===== config.mk =====
export PLATFORM = ihp-sg13g2
export DESIGN_NAME = fetch_predict
export DESIGN_NICKNAME = d
export VERILOG_FILES = /design/src/rtl/control_unit_pkg.sv /design/src/rtl/cpu_types_pkg.sv /design/src/rtl/btb.sv /design/src/rtl/fetch_predict.sv
export SDC_FILE = /design/constraint.sdc
export NUM_CORES = 1
export LEC_CHECK = 0
export ABC_AREA = 1
export BUFFER_PORTS_ARGS = -buffer_cell sg13g2_buf_2
export CAP_MARGIN = 25
export CORE_AREA = 30 30 447 450
export CTS_BUF_LIST = sg13g2_buf_2
export CTS_CLUSTER_DIAMETER = 150
export DETAILED_ROUTE_END_ITERATION = 12
export DIE_AREA = 0 0 477 480
export SLEW_MARGIN = 20
export SYNTH_ARGS = -nofsm -noshare
export SYNTH_HDL_FRONTEND = slang
export SYNTH_SLANG_ARGS = --single-unit

===== constraint.sdc =====
create_clock -name CLK -period 14 [get_ports CLK]
set_input_delay 2.1 -clock CLK [delete_from_list [all_inputs] [get_ports CLK]]
set_output_delay 2.1 -clock CLK [all_outputs]
set_load 0.01 [all_outputs]

===== src/rtl/control_unit_pkg.sv =====
// Branch-prediction types and helpers shared by the control path.
package control_unit_pkg;

  // Two-bit saturating direction counter.
  typedef enum logic [1:0] {
    SNT = 2'b00,
    WNT = 2'b01,
    WT  = 2'b10,
    ST  = 2'b11
  } bpstate_t;

  // Counter state after observing one resolved outcome.
  function automatic bpstate_t bp_next(input bpstate_t s, input logic taken);
    bpstate_t r;
    r = s;
    unique case (s)
      SNT: r = taken ? WNT : SNT;
      WNT: r = taken ? WT  : SNT;
      WT:  r = taken ? ST  : WNT;
      ST:  r = taken ? ST  : WT;
      default: r = WNT;
    endcase
    return r;
  endfunction

  // The upper counter bit is the predicted direction.
  function automatic logic bp_predict(input bpstate_t s);
    return (s == WT) || (s == ST);
  endfunction

endpackage


===== src/rtl/cpu_types_pkg.sv =====
// Shared datapath types for the CPU.
package cpu_types_pkg;

  typedef logic [31:0] word_t;

endpackage


===== src/rtl/btb.sv =====
// Direct-mapped branch target buffer: combinational lookup, registered update.
module btb
  import cpu_types_pkg::*;
  import control_unit_pkg::*;
#(
  parameter int ENTRIES = 8
) (
  input  logic  CLK,
  input  logic  RST,
  input  word_t lookup_pc,
  output logic  hit_taken,
  output word_t hit_target,
  input  logic  upd_en,
  input  logic  upd_taken,
  input  word_t upd_pc,
  input  word_t upd_target
);

  localparam int IDXW = $clog2(ENTRIES);
  localparam int TAGW = 32 - IDXW - 2;

  logic            valid_q  [ENTRIES];
  logic [TAGW-1:0] tag_q    [ENTRIES];
  word_t           target_q [ENTRIES];
  bpstate_t        ctr_q    [ENTRIES];

  logic [IDXW-1:0] rd_idx, wr_idx;
  logic [TAGW-1:0] rd_tag, wr_tag;
  logic            wr_hit;

  // Word-aligned instructions: the two low address bits never select anything.
  logic unused_low_bits;
  assign unused_low_bits = ^{lookup_pc[1:0], upd_pc[1:0]};

  assign rd_idx = lookup_pc[IDXW+1:2];
  assign rd_tag = lookup_pc[31:IDXW+2];
  assign wr_idx = upd_pc[IDXW+1:2];
  assign wr_tag = upd_pc[31:IDXW+2];

  // Lookup sees only registered contents, so a same-cycle update is invisible.
  always_comb begin
    // NOTE: every output of a combinational block gets a default first so no path leaves it unassigned, which would infer a latch.
    hit_taken  = 1'b0;
    hit_target = '0;
    if (valid_q[rd_idx] && tag_q[rd_idx] == rd_tag && bp_predict(ctr_q[rd_idx])) begin
      hit_taken  = 1'b1;
      hit_target = target_q[rd_idx];
    end
  end

  // Resolved instruction hits its own entry when valid and tag agree.
  always_comb begin
    wr_hit = valid_q[wr_idx] && (tag_q[wr_idx] == wr_tag);
  end

  // Train on every resolved branch: adjust on hit, allocate on taken miss.
  always_ff @(posedge CLK or posedge RST) begin
    if (RST) begin
      // NOTE: this table is reset on purpose; stale valid bits after reset would predict garbage, so it is built from flops rather than RAM.
      for (int i = 0; i < ENTRIES; i++) begin
        valid_q[i]  <= 1'b0;
        tag_q[i]    <= '0;
        target_q[i] <= '0;
        ctr_q[i]    <= WNT;
      end
    end else if (upd_en) begin
      if (wr_hit) begin
        ctr_q[wr_idx] <= bp_next(ctr_q[wr_idx], upd_taken);
        if (upd_taken) begin
          target_q[wr_idx] <= upd_target;
        end
      end else if (upd_taken) begin
        valid_q[wr_idx]  <= 1'b1;
        tag_q[wr_idx]    <= wr_tag;
        target_q[wr_idx] <= upd_target;
        ctr_q[wr_idx]    <= WT;
      end
    end
  end

endmodule


===== src/rtl/fetch_predict.sv =====
// Fetch stage: PC register, next-PC selection and misprediction recovery.
module fetch_predict
  import cpu_types_pkg::*;
  import control_unit_pkg::*;
#(
  parameter int          ENTRIES  = 8,
  parameter logic [31:0] PC_RESET = 32'h0
) (
  input  logic  CLK,
  input  logic  RST,
  input  logic  ihit,
  input  logic  stall,
  input  logic  ex_valid,
  input  logic  ex_taken,
  input  word_t ex_pc,
  input  word_t ex_target,
  input  logic  ex_pred_taken,
  input  word_t ex_pred_target,
  output word_t imemaddr,
  output word_t npc,
  output logic  pred_taken,
  output word_t pred_target,
  output logic  flush
);

  word_t pc_q;
  word_t pc_d;
  logic  mispredict;

  assign imemaddr = pc_q;
  assign npc      = pc_q + 32'd4;

  btb #(.ENTRIES(ENTRIES)) u_btb (
    .CLK        (CLK),
    .RST        (RST),
    .lookup_pc  (pc_q),
    .hit_taken  (pred_taken),
    .hit_target (pred_target),
    .upd_en     (ex_valid),
    .upd_taken  (ex_taken),
    .upd_pc     (ex_pc),
    .upd_target (ex_target)
  );

  // Wrong direction, or right direction with the wrong target.
  always_comb begin
    mispredict = ex_valid &&
                 ((ex_taken != ex_pred_taken) ||
                  (ex_taken && (ex_target != ex_pred_target)));
  end

  assign flush = mispredict;

  // Recovery beats any hold; otherwise follow the prediction or fall through.
  always_comb begin
    pc_d = npc;
    if (mispredict) begin
      pc_d = ex_taken ? ex_target : ex_pc + 32'd4;
    end else if (stall || !ihit) begin
      pc_d = pc_q;
    end else if (pred_taken) begin
      pc_d = pred_target;
    end
  end

  // PC register.
  always_ff @(posedge CLK or posedge RST) begin
    if (RST) begin
      pc_q <= PC_RESET;
    end else begin
      // NOTE: state registers use non-blocking assignment so every flop samples pre-edge values.
      pc_q <= pc_d;
    end
  end

endmodule


### Yosys cells after proc, flatten, opt, wreduce, memory -nomap -nowiden

Index checks and enable logic that the tools add are counted.

| storage, ports and cells | value |
|---|---|
| flip-flop bits (word level) | 528 |
| input bits | 103 |
| output and inout port bits | 98 |
| word-level logic and storage cells | 117 |

| operators by class | value |
|---|---|
| add/sub/neg operators | 2 |
| order comparisons | 3 |
| equal/unequal tests | 10 |
| mux-type cells | 47 |
| bitwise operators | 7 |
| reductions and logical operators | 15 |

Operators with widths:

| kind | number |
|---|---|
| 256-bit bitwise mux | 1 |
| 32-bit 2-to-1 mux | 8 |
| 216-bit bitwise mux | 1 |
| 27-bit binary-select mux with 3-bit select | 2 |
| 27-bit 2-to-1 mux | 5 |
| 32-bit binary-select mux with 3-bit select | 1 |
| 32-bit demux with 3-bit select | 1 |
| 27-bit demux with 3-bit select | 1 |
| 32-bit by 3-bit adder with 32-bit output (second input constant) | 2 |
| 27-bit equality test | 2 |
| 16-bit 2-to-1 mux | 2 |
| 32-bit inequality test | 1 |
| 2-bit 2-to-1 mux | 9 |
| 16-bit bitwise mux | 1 |
| 8-bit bitwise OR | 2 |
| 2-bit binary-select mux with 3-bit select | 2 |
| 8-bit bitwise AND | 1 |
| 2-bit equality test (second input constant) | 4 |
| 4-bit greater-or-equal comparator (second input constant) | 2 |
| 1-bit 2-to-1 mux | 8 |
| 3-bit inverter with 4-bit output | 2 |
| 8-bit inverter | 1 |
| 2-bit one-hot mux with 4 select lines | 1 |
| 1-bit binary-select mux with 3-bit select | 2 |
| other kinds (14) | 22 |

### Logic depth before layout (Yosys ltp)

Gate-level depths: netlist of the first run.

| depth | value |
|---|---|
| depth after elaboration | 11 |
| mapped depth | 23 |
| mapped depth without buffers | 19 |

### Modules after synthesis

From an unflattened synthesis of the first run, not the netlist that was laid out.

| second synthesis, totals | value |
|---|---|
| cells, all modules | 4,088 |
| area total of the unflattened synthesis | 56,975.2 µm² |

By module, submodules not included:

| module | instances | cells each | area each (µm²) | sequential area each (µm²) |
|---|---|---|---|---|
| btb | 1 | 3,546 | 50,788.7 | 24,298.4 |
| fetch_predict | 1 | 542 | 6,186.5 | 1,567.6 |

### Worst setup path after synthesis of the first run

OpenSTA, ideal clock, no wires.

| timing path | value |
|---|---|
| path kind | input to output |
| start | input ex_target[18] |
| end | output flush |
| arrival time | 3.181 ns |
| data required time | 11.900 ns |
| path slack | 8.719 ns |
| stages | 10 |
| buffers on the path | 3 |
| path through | buf_1 -> inv_1 -> a221oi_1 -> nand4_1 -> nor4_1 -> nand2b_1 -> nand2_1 -> inv_1 -> buf_1 -> buf_1 |

| between the ends | value |
|---|---|
| cells in the longest elaborated chain, start to end | 4 |

RTL lines:

| item | RTL line | RTL |
|---|---|---|
| start: declaration | fetch_predict.sv:16 | `input word_t ex_target,` |
| 32-bit inequality test | fetch_predict.sv:49 | `(ex_taken && (ex_target != ex_pred_target)));` |
| 1-bit logical AND | fetch_predict.sv:49 |  |
| 1-bit logical OR | fetch_predict.sv:48 | `((ex_taken != ex_pred_taken) \|\|` |
| 1-bit logical AND | fetch_predict.sv:47 | `mispredict = ex_valid &&` |
| end: declaration | fetch_predict.sv:23 | `output logic flush` |

Every way passes these cells.

### Final worst setup path of the first run

| timing path | value |
|---|---|
| start | register pc_q[2], in the netlist imemaddr[2] |
| end | output pred_target[2] |

| between the ends | value |
|---|---|
| cells in the longest elaborated chain, start to end | 8 |
| elaborated cells on any way between the ends | 20 |
| classes of those cells | 3 x eq/ne; 13 x mux; 1 x bitwise; 3 x reduce/logical |

RTL lines:

| item | RTL line | RTL |
|---|---|---|
| start: declaration | fetch_predict.sv:26 | `word_t pc_q;` |
| start signal: assignment | fetch_predict.sv:72 | `pc_q <= pc_d;` |
| 3-bit inverter with 4-bit output (implied by the code) * | btb.sv:45, btb.sv:47 |  |
| 27-bit binary-select mux with 3-bit select or 2-bit binary-select mux with 3-bit select (tied branches) | btb.sv:45 | `if (valid_q[rd_idx] && tag_q[rd_idx] == rd_tag && bp_predict(ctr_q[rd_idx])) begin` |
| 27-bit 2-to-1 mux (implied by the code) or 2-bit 2-to-1 mux (tied branches) (2 in a row) | btb.sv:45 |  |
| 27-bit equality test or 2-bit equality test (tied branches) | btb.sv:45, control_unit_pkg.sv:28 |  |
| 1-bit logical AND or 1-bit logical OR (tied branches) | btb.sv:45, control_unit_pkg.sv:28 |  |
| 1-bit logical AND | btb.sv:45 |  |
| 32-bit 2-to-1 mux * | btb.sv:45 |  |
| end: declaration | fetch_predict.sv:22 | `output word_t pred_target,` |

Mark *: on every way between the ends. The rest lies on a longest branch, timed or not. The select of a mux whose other input is x is not followed.

==> impl_metrics.toml, run 1 <==
[floorplan]
die_w_um = 477
ios = 201
die_h_um = 480
start_util_pct = 29.6
die_area_sq_um = 229000
core_sq_um = 175000
taps = 0
rows = 111

[global_route]
grt_pass1_vias = 26800
antenna_found_initial = 8
grt_max_degree = 17
grt_usage_pct = 8.29
grt_pass1_wl_um = 216000
grt_overflow = 0

[cells_and_area]
area_growth_syn_to_layout_pct = 5.31
layout.cells.non_filler = 3908
fill_cells = 11700
final_design_area_no_fill_sq_um = 54400
diodes = 0
nets = 3999
multiInputGateArea_sq_um = 21700
seqCellArea_sq_um = 25900
layout-drive-gt1-share_pct = 9.03

[setup_path]
crit_type = "flip-flop to primary output"
critPathLaunch = "imemaddr[2]"
critPathMaxStageDelay_ps = 300
rr_worst_depth = 24
r2r_setup_slack_ps = 9900
end_kind = "primary output"
path_delay_family = "buffers and inverters"
crit_path_cell_trace = "buf_1, nor2_2, buf_1, buf_1, buf_1, buf_1, buf_1, a21oi_1, nand4_1, nand2_1, nand2_1, nand2_1, nor3_1, nand2_1, nor2_1, nand2_2, nor2_1, inv_2, buf_1, buf_1, buf_1, nor2_1, buf_2"
cp.required_ps = 11900
cp.buffers_inverters = 11
worstPathMaxFanout = 8
r2r_start = "imemaddr[2]"
cp.depth = 23
worstSetupEndpoint = "pred_target[2]"
worstPathArrival_ps = 4640
startpoint_type = "flip-flop"
critPathSlowestCell = "dfrbpq_1"
regToRegEndpoint = "imemaddr[2]"
crit_top_cell = "buf_1"

[yosys]
netlist_instances = 3473
ys_ff_latch = 528
synth_seq_area_share_pct = 50.0
synth_area_per_cell_sq_um = 14.9
synth.distinct_cells = 31
syn_area_sq_um = 51700
ys_top_cells_by_area = "dfrbpq_1 50%, nand2_1 9.9%, a21oi_1 6.1%"
synth_top_area_cell = "dfrbpq_1"
yosys.area.top_type_share_pct = 50.0
syn_nets = 3576
yosysWarnings = 1

[place]
place_ws_ps = 8040
port_buffers = 200
globalplace.congestion = 0.566
placed_area_sq_um = 53600
dpl.hpwl_um = 123000
dpl.cell_count = 3811

[drt]
drc = 0
initialDrtViolationCount = 2463
totalWireLength_um = 151000
dr_total_vias = 27900
wl_per_cell_um = 38.7
viasPerCell = 7.15
drt-pass1-iter-count = 5
antenna_left = 0

[clock_network]
clk_latency_ps = 690
clk_pin_slew_ps = 100
hold_buffers = 0
clock_path_buffers = 3
cts.repair.resized = 0
cts_tree = "done"
cts_setup_buffers = 0
cts_htree_levels = 4
clock_sinks = 528
root_buffer = "buf_2"
numCtsBuffers = 83

[sta]
fin_crit_ps = 6740
worstMarginPinSlew_ps = 612
fmax_mhz = 148
setup_viol = 0
max_slew_margin_pct = 75.6
finalCritPeriodShare_pct = 48.2
rsz0062_at_grt = "false"
drv_slew = 0
tns_ps = 0
fin_ws_ps = 7260
drv_fanout = 1
fin_skew_ps = 61.4
report.final.hold_viol_count = 0

[power_and_ir_drop]
p_per_area_nw_per_um2 = 68.7
vdd_drop_max_v = 0.00234
power.total_uw = 3740
p_leak_uw = 7.71

[outcome]
status = "finished, violations left"
violations = "max-fanout violations"

[flow_run]
maxCapViolations = 0

[min_path]
hold_path_class = "flip-flop to flip-flop"
-- cell usage in the layout (no fill, tap or decap), types with 4 or more instances in the layout --
cell      count
nand2_1     704
dfrbpq_1    528
buf_1       442
nor2_1      351
a21oi_1     349
o21ai_1     322
buf_2       297
a22oi_1     242
inv_1       178
nand3_1     161
nand4_1      71
xnor2_1      49
nor3_1       32
a221oi_1     32
nand2b_1     25
nor2b_1      25
nor2_2       18
nand2_2      17
nor4_1       13
xor2_1       12
nand3b_1      8
inv_2         7
nor3_2        6
and2_1        5
nor2b_2       5
a21o_1        4
-- flip-flops by register name, summed over array words and instances (netlist names) --
signal          cells
u_btb.target_q    256
u_btb.tag_q       216
u_btb.valid_q       8
imemaddr           32
u_btb.ctr_q        16
-- cell usage after synthesis (all sizes together) --
| cell | n |
|---|---|
| a21oi | 351 |
| inv | 185 |
| nor2 | 369 |
| and2 | 5 |
| o21ai | 322 |
| xnor2 | 49 |
| a221oi | 32 |
| nand2 | 721 |
| nand2b | 26 |
| buf | 304 |
| nor4 | 13 |
| and3 | 2 |
| a21o | 4 |
| nand3b | 8 |
| xor2 | 12 |
| nand4 | 71 |
| nor3 | 38 |
| dfrbpq | 528 |
| a22oi | 242 |
| nor2b | 30 |
| nand3 | 161 |
-- power breakdown --
group | internal [uW] | total [uW] | switching, uW
Combinational | 245 | 680 | 435
Sequential | 2400 | 2580 | 176
Clock | 138 | 485 | 340
-- worst min-delay path, stage by stage (launching register included) --
cell and delay (ps):
dfrbpq_1 200, nand2_1 40, o21ai_1 40
-- kinds of logic (layout without fill, tap and decap cells) --
family	Yosys count	count (layout)	share of synthesized area [%]
xor gates and xnor gates	61	61	1.71
and+or+nand+nor	1444	1444	22.3
AOI/OAI and AO/OA	951	951	17.9
buffers and inverters	489	924	8.08
DFF	528	528	50.0
-- cell type report --
| type | count | share of cell area, % |
|---|---|---|
| clock buffer | 97 | 1.62 |
| sequential | 528 | 47.5 |
| inverter | 185 | 1.87 |
| timing repair buffer | 642 | 9.22 |
| multi-input combinational | 2456 | 39.8 |
-- worst min path at each step --
stage | slack, ps | from | cells past startpoint | endpoint
after floorplan | 270 | u_btb.target_q[37] | 2 | u_btb.target_q[37]
after global placement | 280 | u_btb.target_q[49] | 2 | u_btb.target_q[49]
after detailed placement | 280 | u_btb.target_q[37] | 2 | u_btb.target_q[37]
after CTS | 310 | u_btb.target_q[37] | 2 | u_btb.target_q[37]
after global routing | 320 | u_btb.target_q[53] | 2 | u_btb.target_q[53]
final | 300 | u_btb.target_q[37] | 2 | u_btb.target_q[37]
-- per-layer routing --
metal	routed length (um)	vias up	track usage, %
Metal4	11000	60	0.645
Metal1	-	13000	-
Metal5	511	-	0
Metal3	70600	1412	14.1
Metal2	69300	13400	18.9
-- metrics by stage --
stage / utilization (%) / hold slack [ps]
after floorplan: - / 268
after global placement: 30.6 / 277
after detailed placement: 30.6 / 281
after CTS: 31.1 / 306
after global routing: 31.1 / 321
final: 31.1 / 304
Note: power is estimated with default switching activity, not from simulation.
==> inputs of run 2 (changes only) <==
==> constraint.sdc (replaced) <==
create_clock -name CLK -period 6.35 [get_ports CLK]
set_input_delay 0.9525 -clock CLK [delete_from_list [all_inputs] [get_ports CLK]]
set_output_delay 0.9525 -clock CLK [all_outputs]
set_load 0.01 [all_outputs]
==> run 2 against run 1 <==
  * The flow still finishes with violations (max-fanout violations)
  * Critical path depth shrank 4
  * Power grew 120%
  * Global-route usage is essentially flat
  * Sequential share of layout area decreased by 0.070 points
  * First-iteration DRC count shrank 4.6%
  * Highest routed layer unchanged
==> impl_metrics.toml, run 2 (synthesis gave the netlist of run 1 again) <==
[drt]
totalWireLength_um = 152000
initialDrtViolationCount = 2349
dr_total_vias = 27900
drc = 0
wl_per_cell_um = 38.8
drt-pass1-iter-count = 6
viasPerCell = 7.13
antenna_left = 0

[clock_network]
cts_htree_levels = 4
hold_buffers = 0
root_buffer = "buf_2"
numCtsBuffers = 83
cts.repair.resized = 0
clk_latency_ps = 700
cts_setup_buffers = 0
cts_tree = "done"
clock_sinks = 528
clk_pin_slew_ps = 100
clock_path_buffers = 3

[floorplan]
die_w_um = 477
rows = 111
taps = 0
start_util_pct = 29.6
ios = 201
die_h_um = 480
core_sq_um = 175000
die_area_sq_um = 229000

[cells_and_area]
seqCellArea_sq_um = 25900
final_common_cell = "nand2_1"
final_cell_mix = "704 x nand2_1, 528 x dfrbpq_1, 447 x buf_1"
layout-drive-gt1-share_pct = 9.14
nets = 4008
largest_reg_flops = 256
multiInputGateArea_sq_um = 21700
diodes = 0
fill_cells = 11700
area_growth_syn_to_layout_pct = 5.47
final_design_area_no_fill_sq_um = 54500
regMostFlops = "u_btb.target_q"

[global_route]
metal2_usage_pct = 19.6
grt_pass1_wl_um = 217000
antenna_found_initial = 8
use_metal3_pct = 13.8
grt_usage_pct = 8.33
grt_max_degree = 17
grt_pass1_vias = 26900
grtUsagemetal4_pct = 0.408
top_usage_layer = "Metal2"
grt_overflow = 0

[setup_path]
worstPathMaxFanout = 8
regToRegEndpoint = "imemaddr[25]"
startpoint_type = "flip-flop"
cp.required_ps = 5400
crit_top_cell = "buf_1"
crit_type = "flip-flop to primary output"
r2r_setup_slack_ps = 2250
crit_path_cell_trace = "inv_1, nor2_1, buf_1, buf_1, buf_1, buf_1, a22oi_1, nand3_1, nand2_1, xor2_1, nand3b_1, nor2_1, nand3_1, nor2_1, inv_2, buf_1, buf_1, nor2_1, buf_2"
critPathMaxStageDelay_ps = 390
r2r_start = "imemaddr[2]"
end_kind = "primary output"
cp.buffers_inverters = 9
path_delay_family = "buffers and inverters"
critPathSlowestCell = "nor2_1"
worstPathArrival_ps = 4530
rr_worst_depth = 19

[power_and_ir_drop]
intPower_uw = 6140
vdd_drop_max_v = 0.00341
power.total_uw = 8250
p_sw_share_pct = 25.5
p_leak_uw = 7.71
pwr-share-seq_pct = 68.8
switchingPower_uw = 2110
p_comb_share_pct = 18.2
p_per_area_nw_per_um2 = 151
power_frac_clock_pct = 13.0

[sta]
fin_crit_ps = 5480
setup_viol = 0
fin_skew_ps = 47.5
fmax_mhz = 182
finalCritPeriodShare_pct = 86.4
max_slew_margin_pct = 68.7
worstMarginPinSlew_ps = 784
rsz0062_at_grt = "false"
drv_slew = 0
report.final.hold_viol_count = 0
tns_ps = 0
drv_fanout = 1

[min_path]
min_to = "u_btb.target_q[59]"
min_path_cells = 2
hold_path_class = "flip-flop to flip-flop"
holdCritStartpoint = "u_btb.target_q[59]"

[place]
placed_area_sq_um = 53600
dpl.hpwl_um = 124000
port_buffers = 200
globalplace.congestion = 0.560

[flow_run]
maxCapViolations = 0

[outcome]
status = "finished, violations left"
violations = "max-fanout violations"
run 2: routing by layer:
| layer | vias to the layer above | wire length (um) |
|---|---|---|
| Metal1 | 13000 | - |
| Metal2 | 13500 | 71100 |
| Metal3 | 1364 | 69600 |
| Metal4 | 66 | 10400 |
| Metal5 | - | 836 |
run 2: worst max path at each step:
stage / startpoint / cells after the start / to / slack, ps
final: imemaddr[2] / 19 / pred_target[2] / 870
after detailed placement: imemaddr[2] / 19 / pred_target[2] / 1590
after global routing: imemaddr[2] / 19 / pred_target[2] / 340
after global placement: imemaddr[2] / 19 / pred_target[2] / 1640
after CTS: imemaddr[2] / 19 / pred_target[2] / 790
after floorplan: RST / 1 / imemaddr[0] / 730
run 2: worst min-delay path: cells and delay by family (launching register included):
family          cells  cell delay, ps
flops               1             200
compound gates      1              40
simple gates        1              40
run 2: power groups by stage:
stage	combinational (uW)	clock (uW)	sequential [uW]
after floorplan	1010	0	5680
final	1510	1070	5670
after global placement	1450	0	5770
after global routing	1670	1170	5710
after detailed placement	1480	0	5760
after CTS	1490	1060	5660
run 2: per-stage QoR:
stage	cells	hold WS [ps]	setup slack, ps	util, %
2_1_floorplan	3473	268	731	-
3_3_place_gp	3820	278	1640	30.7
3_5_place_dp	3820	281	1590	30.7
4_1_cts	3917	307	790	31.2
5_1_grt	3917	322	337	31.2
6_report	3917	307	866	31.2
run 2: cell type report:
class	count	area share [%]
Timing Repair Buffer	651	9.35
Inverter	185	1.87
Sequential cell	528	47.4
Clock buffer	97	1.61
Multi-Input combinational cell	2456	39.7
==> inputs of run 3 (changes only) <==
--- a/config.mk
+++ b/config.mk
@@ -8,11 +8,15 @@
 export ABC_AREA = 1
 export BUFFER_PORTS_ARGS = -buffer_cell sg13g2_buf_2
 export CAP_MARGIN = 25
-export CORE_AREA = 30 30 447 450
+export CELL_PAD_IN_SITES_DETAIL_PLACEMENT = 0
+export CELL_PAD_IN_SITES_GLOBAL_PLACEMENT = 1
+export CORE_AREA = 20 20 437 440
 export CTS_BUF_LIST = sg13g2_buf_2
 export CTS_CLUSTER_DIAMETER = 150
 export DETAILED_ROUTE_END_ITERATION = 12
-export DIE_AREA = 0 0 477 480
+export DIE_AREA = 0 0 457 460
+export PLACE_DENSITY_LB_ADDON = 0.1
+export REMOVE_ABC_BUFFERS = 1
 export SLEW_MARGIN = 20
 export SYNTH_ARGS = -nofsm -noshare
 export SYNTH_HDL_FRONTEND = slang
==> run 3 against run 2 <==
  * The flow still finishes with violations (max-fanout violations)
  * Die area is 8.2% lower
  * Sequential share of layout area is essentially flat
  * Register-to-register slack better by 130 ps
  * Highest routed layer unchanged
  * Clock power rose by 7%
  * Fmax grew 1.5%
  * Cell area about the same
  * First-iteration DRC count fell by 18%
==> impl_metrics.toml, run 3 (synthesis gave the netlist of run 1 again) <==
[outcome]
status = "finished, violations left"
violations = "max-fanout violations"

[sta]
setup_viol = 0
tns_ps = 0
fin_ws_ps = 946
report.final.hold_viol_count = 0
drv_fanout = 1
fin_crit_ps = 5400
drv_slew = 0
finalCritPeriodShare_pct = 85.1
fin_skew_ps = 59.8
max_slew_margin_pct = 60.7
worstMarginPinSlew_ps = 986
whs_ps = 308
rsz0062_at_grt = "false"
fmax_mhz = 185

[clock_network]
cts_setup_buffers = 0
hold_buffers = 0
cts.repair.resized = 0
clk_pin_slew_ps = 100
clock_path_buffers = 3
clk_latency_ps = 720
cts_htree_levels = 4
numCtsBuffers = 84
root_buffer = "buf_2"
clock_sinks = 528
cts_tree = "done"

[cells_and_area]
area_growth_syn_to_layout_pct = 5.40
final_design_area_no_fill_sq_um = 54500
final_cell_mix = "704 x nand2_1, 528 x dfrbpq_1, 441 x buf_1"
layout-drive-gt1-share_pct = 9.13
nets = 4001
fill_cells = 11800
largest_reg_flops = 256
final_common_cell = "nand2_1"
fin_util_pct = 31.5
regMostFlops = "u_btb.target_q"

[power_and_ir_drop]
p_comb_share_pct = 18.7
switchingPower_uw = 2240
pwr-share-seq_pct = 67.6
p_per_area_nw_per_um2 = 154
power_frac_clock_pct = 13.6
intPower_uw = 6140
p_sw_share_pct = 26.7
vdd_drop_max_v = 0.00374
p_leak_uw = 7.57

[drt]
initialDrtViolationCount = 1915
dr_total_vias = 27600
wl_per_cell_um = 44.7
viasPerCell = 7.05
drc = 0
antenna_left = 0
drt-pass1-iter-count = 7
totalWireLength_um = 175000

[global_route]
grt_overflow = 0
grt_pass1_wl_um = 242000
grt_max_degree = 17
antenna_found_initial = 1
grt_usage_pct = 10.5
grt_pass1_vias = 27500

[setup_path]
startpoint_type = "flip-flop"
r2r_setup_slack_ps = 2380
end_kind = "primary output"
rr_worst_depth = 21
worstPathArrival_ps = 4450
r2r_start = "imemaddr[2]"
regToRegEndpoint = "imemaddr[15]"
crit_type = "flip-flop to primary output"
cp.required_ps = 5400
worstPathMaxFanout = 8

[min_path]
min_path_cells = 2
hold_path_class = "flip-flop to flip-flop"
min_to = "u_btb.target_q[49]"
holdCritStartpoint = "u_btb.target_q[49]"

[floorplan]
die_w_um = 457
start_util_pct = 29.8
taps = 0
ios = 201
core_sq_um = 173000
die_h_um = 460
rows = 110
die_area_sq_um = 210000

[flow_run]
maxCapViolations = 0

[place]
globalplace.congestion = 0.546
port_buffers = 200
place_ws_ps = 1610
dpl.hpwl_um = 140000
placed_area_sq_um = 53600
==> run 3: power by group through the flow <==
stage	clock, uW	sequential [uW]	combinational [uW]
2_1_floorplan	0	5790	937
3_3_place_gp	0	5780	1550
3_5_place_dp	0	5770	1560
4_1_cts	1150	5660	1570
5_1_grt	1270	5710	1750
6_report	1140	5670	1570
==> run 3: worst max-delay path by stage <==
stage / slack, ps / end / startpoint
global placement: 1790 / pred_target[4] / imemaddr[3]
finish: 950 / pred_target[4] / imemaddr[2]
global route: 320 / pred_target[4] / imemaddr[2]
CTS: 790 / pred_target[4] / imemaddr[2]
floorplan: -3670 / imemaddr[0] / RST
detailed placement: 1610 / pred_target[4] / imemaddr[2]
==> run 3: layer usage <==
layer	wire length (um)	up-vias	global-route usage [%]
Metal5	786	-	0.132
Metal4	7620	54	0.573
Metal3	81100	972	17.6
Metal2	85400	13500	24.3
Metal1	-	13000	-
==> run 3: layout make-up <==
| cell class | instances | area (sq um) | area share, % |
|---|---|---|---|
| Sequential cell | 528 | 25900 | 47.5 |
| Multi-Input combinational cell | 2456 | 21700 | 39.7 |
| Timing Repair Buffer | 643 | 5040 | 9.25 |
| Inverter | 185 | 1020 | 1.87 |
| Clock buffer | 97 | 880 | 1.61 |
| Clock inverter | 2 | 25.4 | 0.0466 |
| Antenna cell | 1 | 5.44 | 0.00999 |
==> run 3: worst max-delay path: stages, from the launching register on <==
cell and delay [ps]:
dfrbpq_1 260, nor2_1 370, buf_1 270, buf_1 270, buf_1 220, buf_1 210
buf_1 170, a22oi_1 90, nand3_1 70, a21o_1 140, nand2_1 50, nor2_1 60
nand3_1 80, nor2_1 100, nand2_2 110, nor2_1 200, inv_2 170, buf_1 200
buf_1 270, buf_1 200, nor2_1 120, buf_2 120
==> run 3: per-stage QoR <==
| stage | power, uW | instances |
|---|---|---|
| 2_1_floorplan | 6720 | 3169 |
| 3_3_place_gp | 7330 | 3812 |
| 3_5_place_dp | 7330 | 3812 |
| 4_1_cts | 8380 | 3911 |
| 5_1_grt | 8740 | 3912 |
| 6_report | 8380 | 3912 |
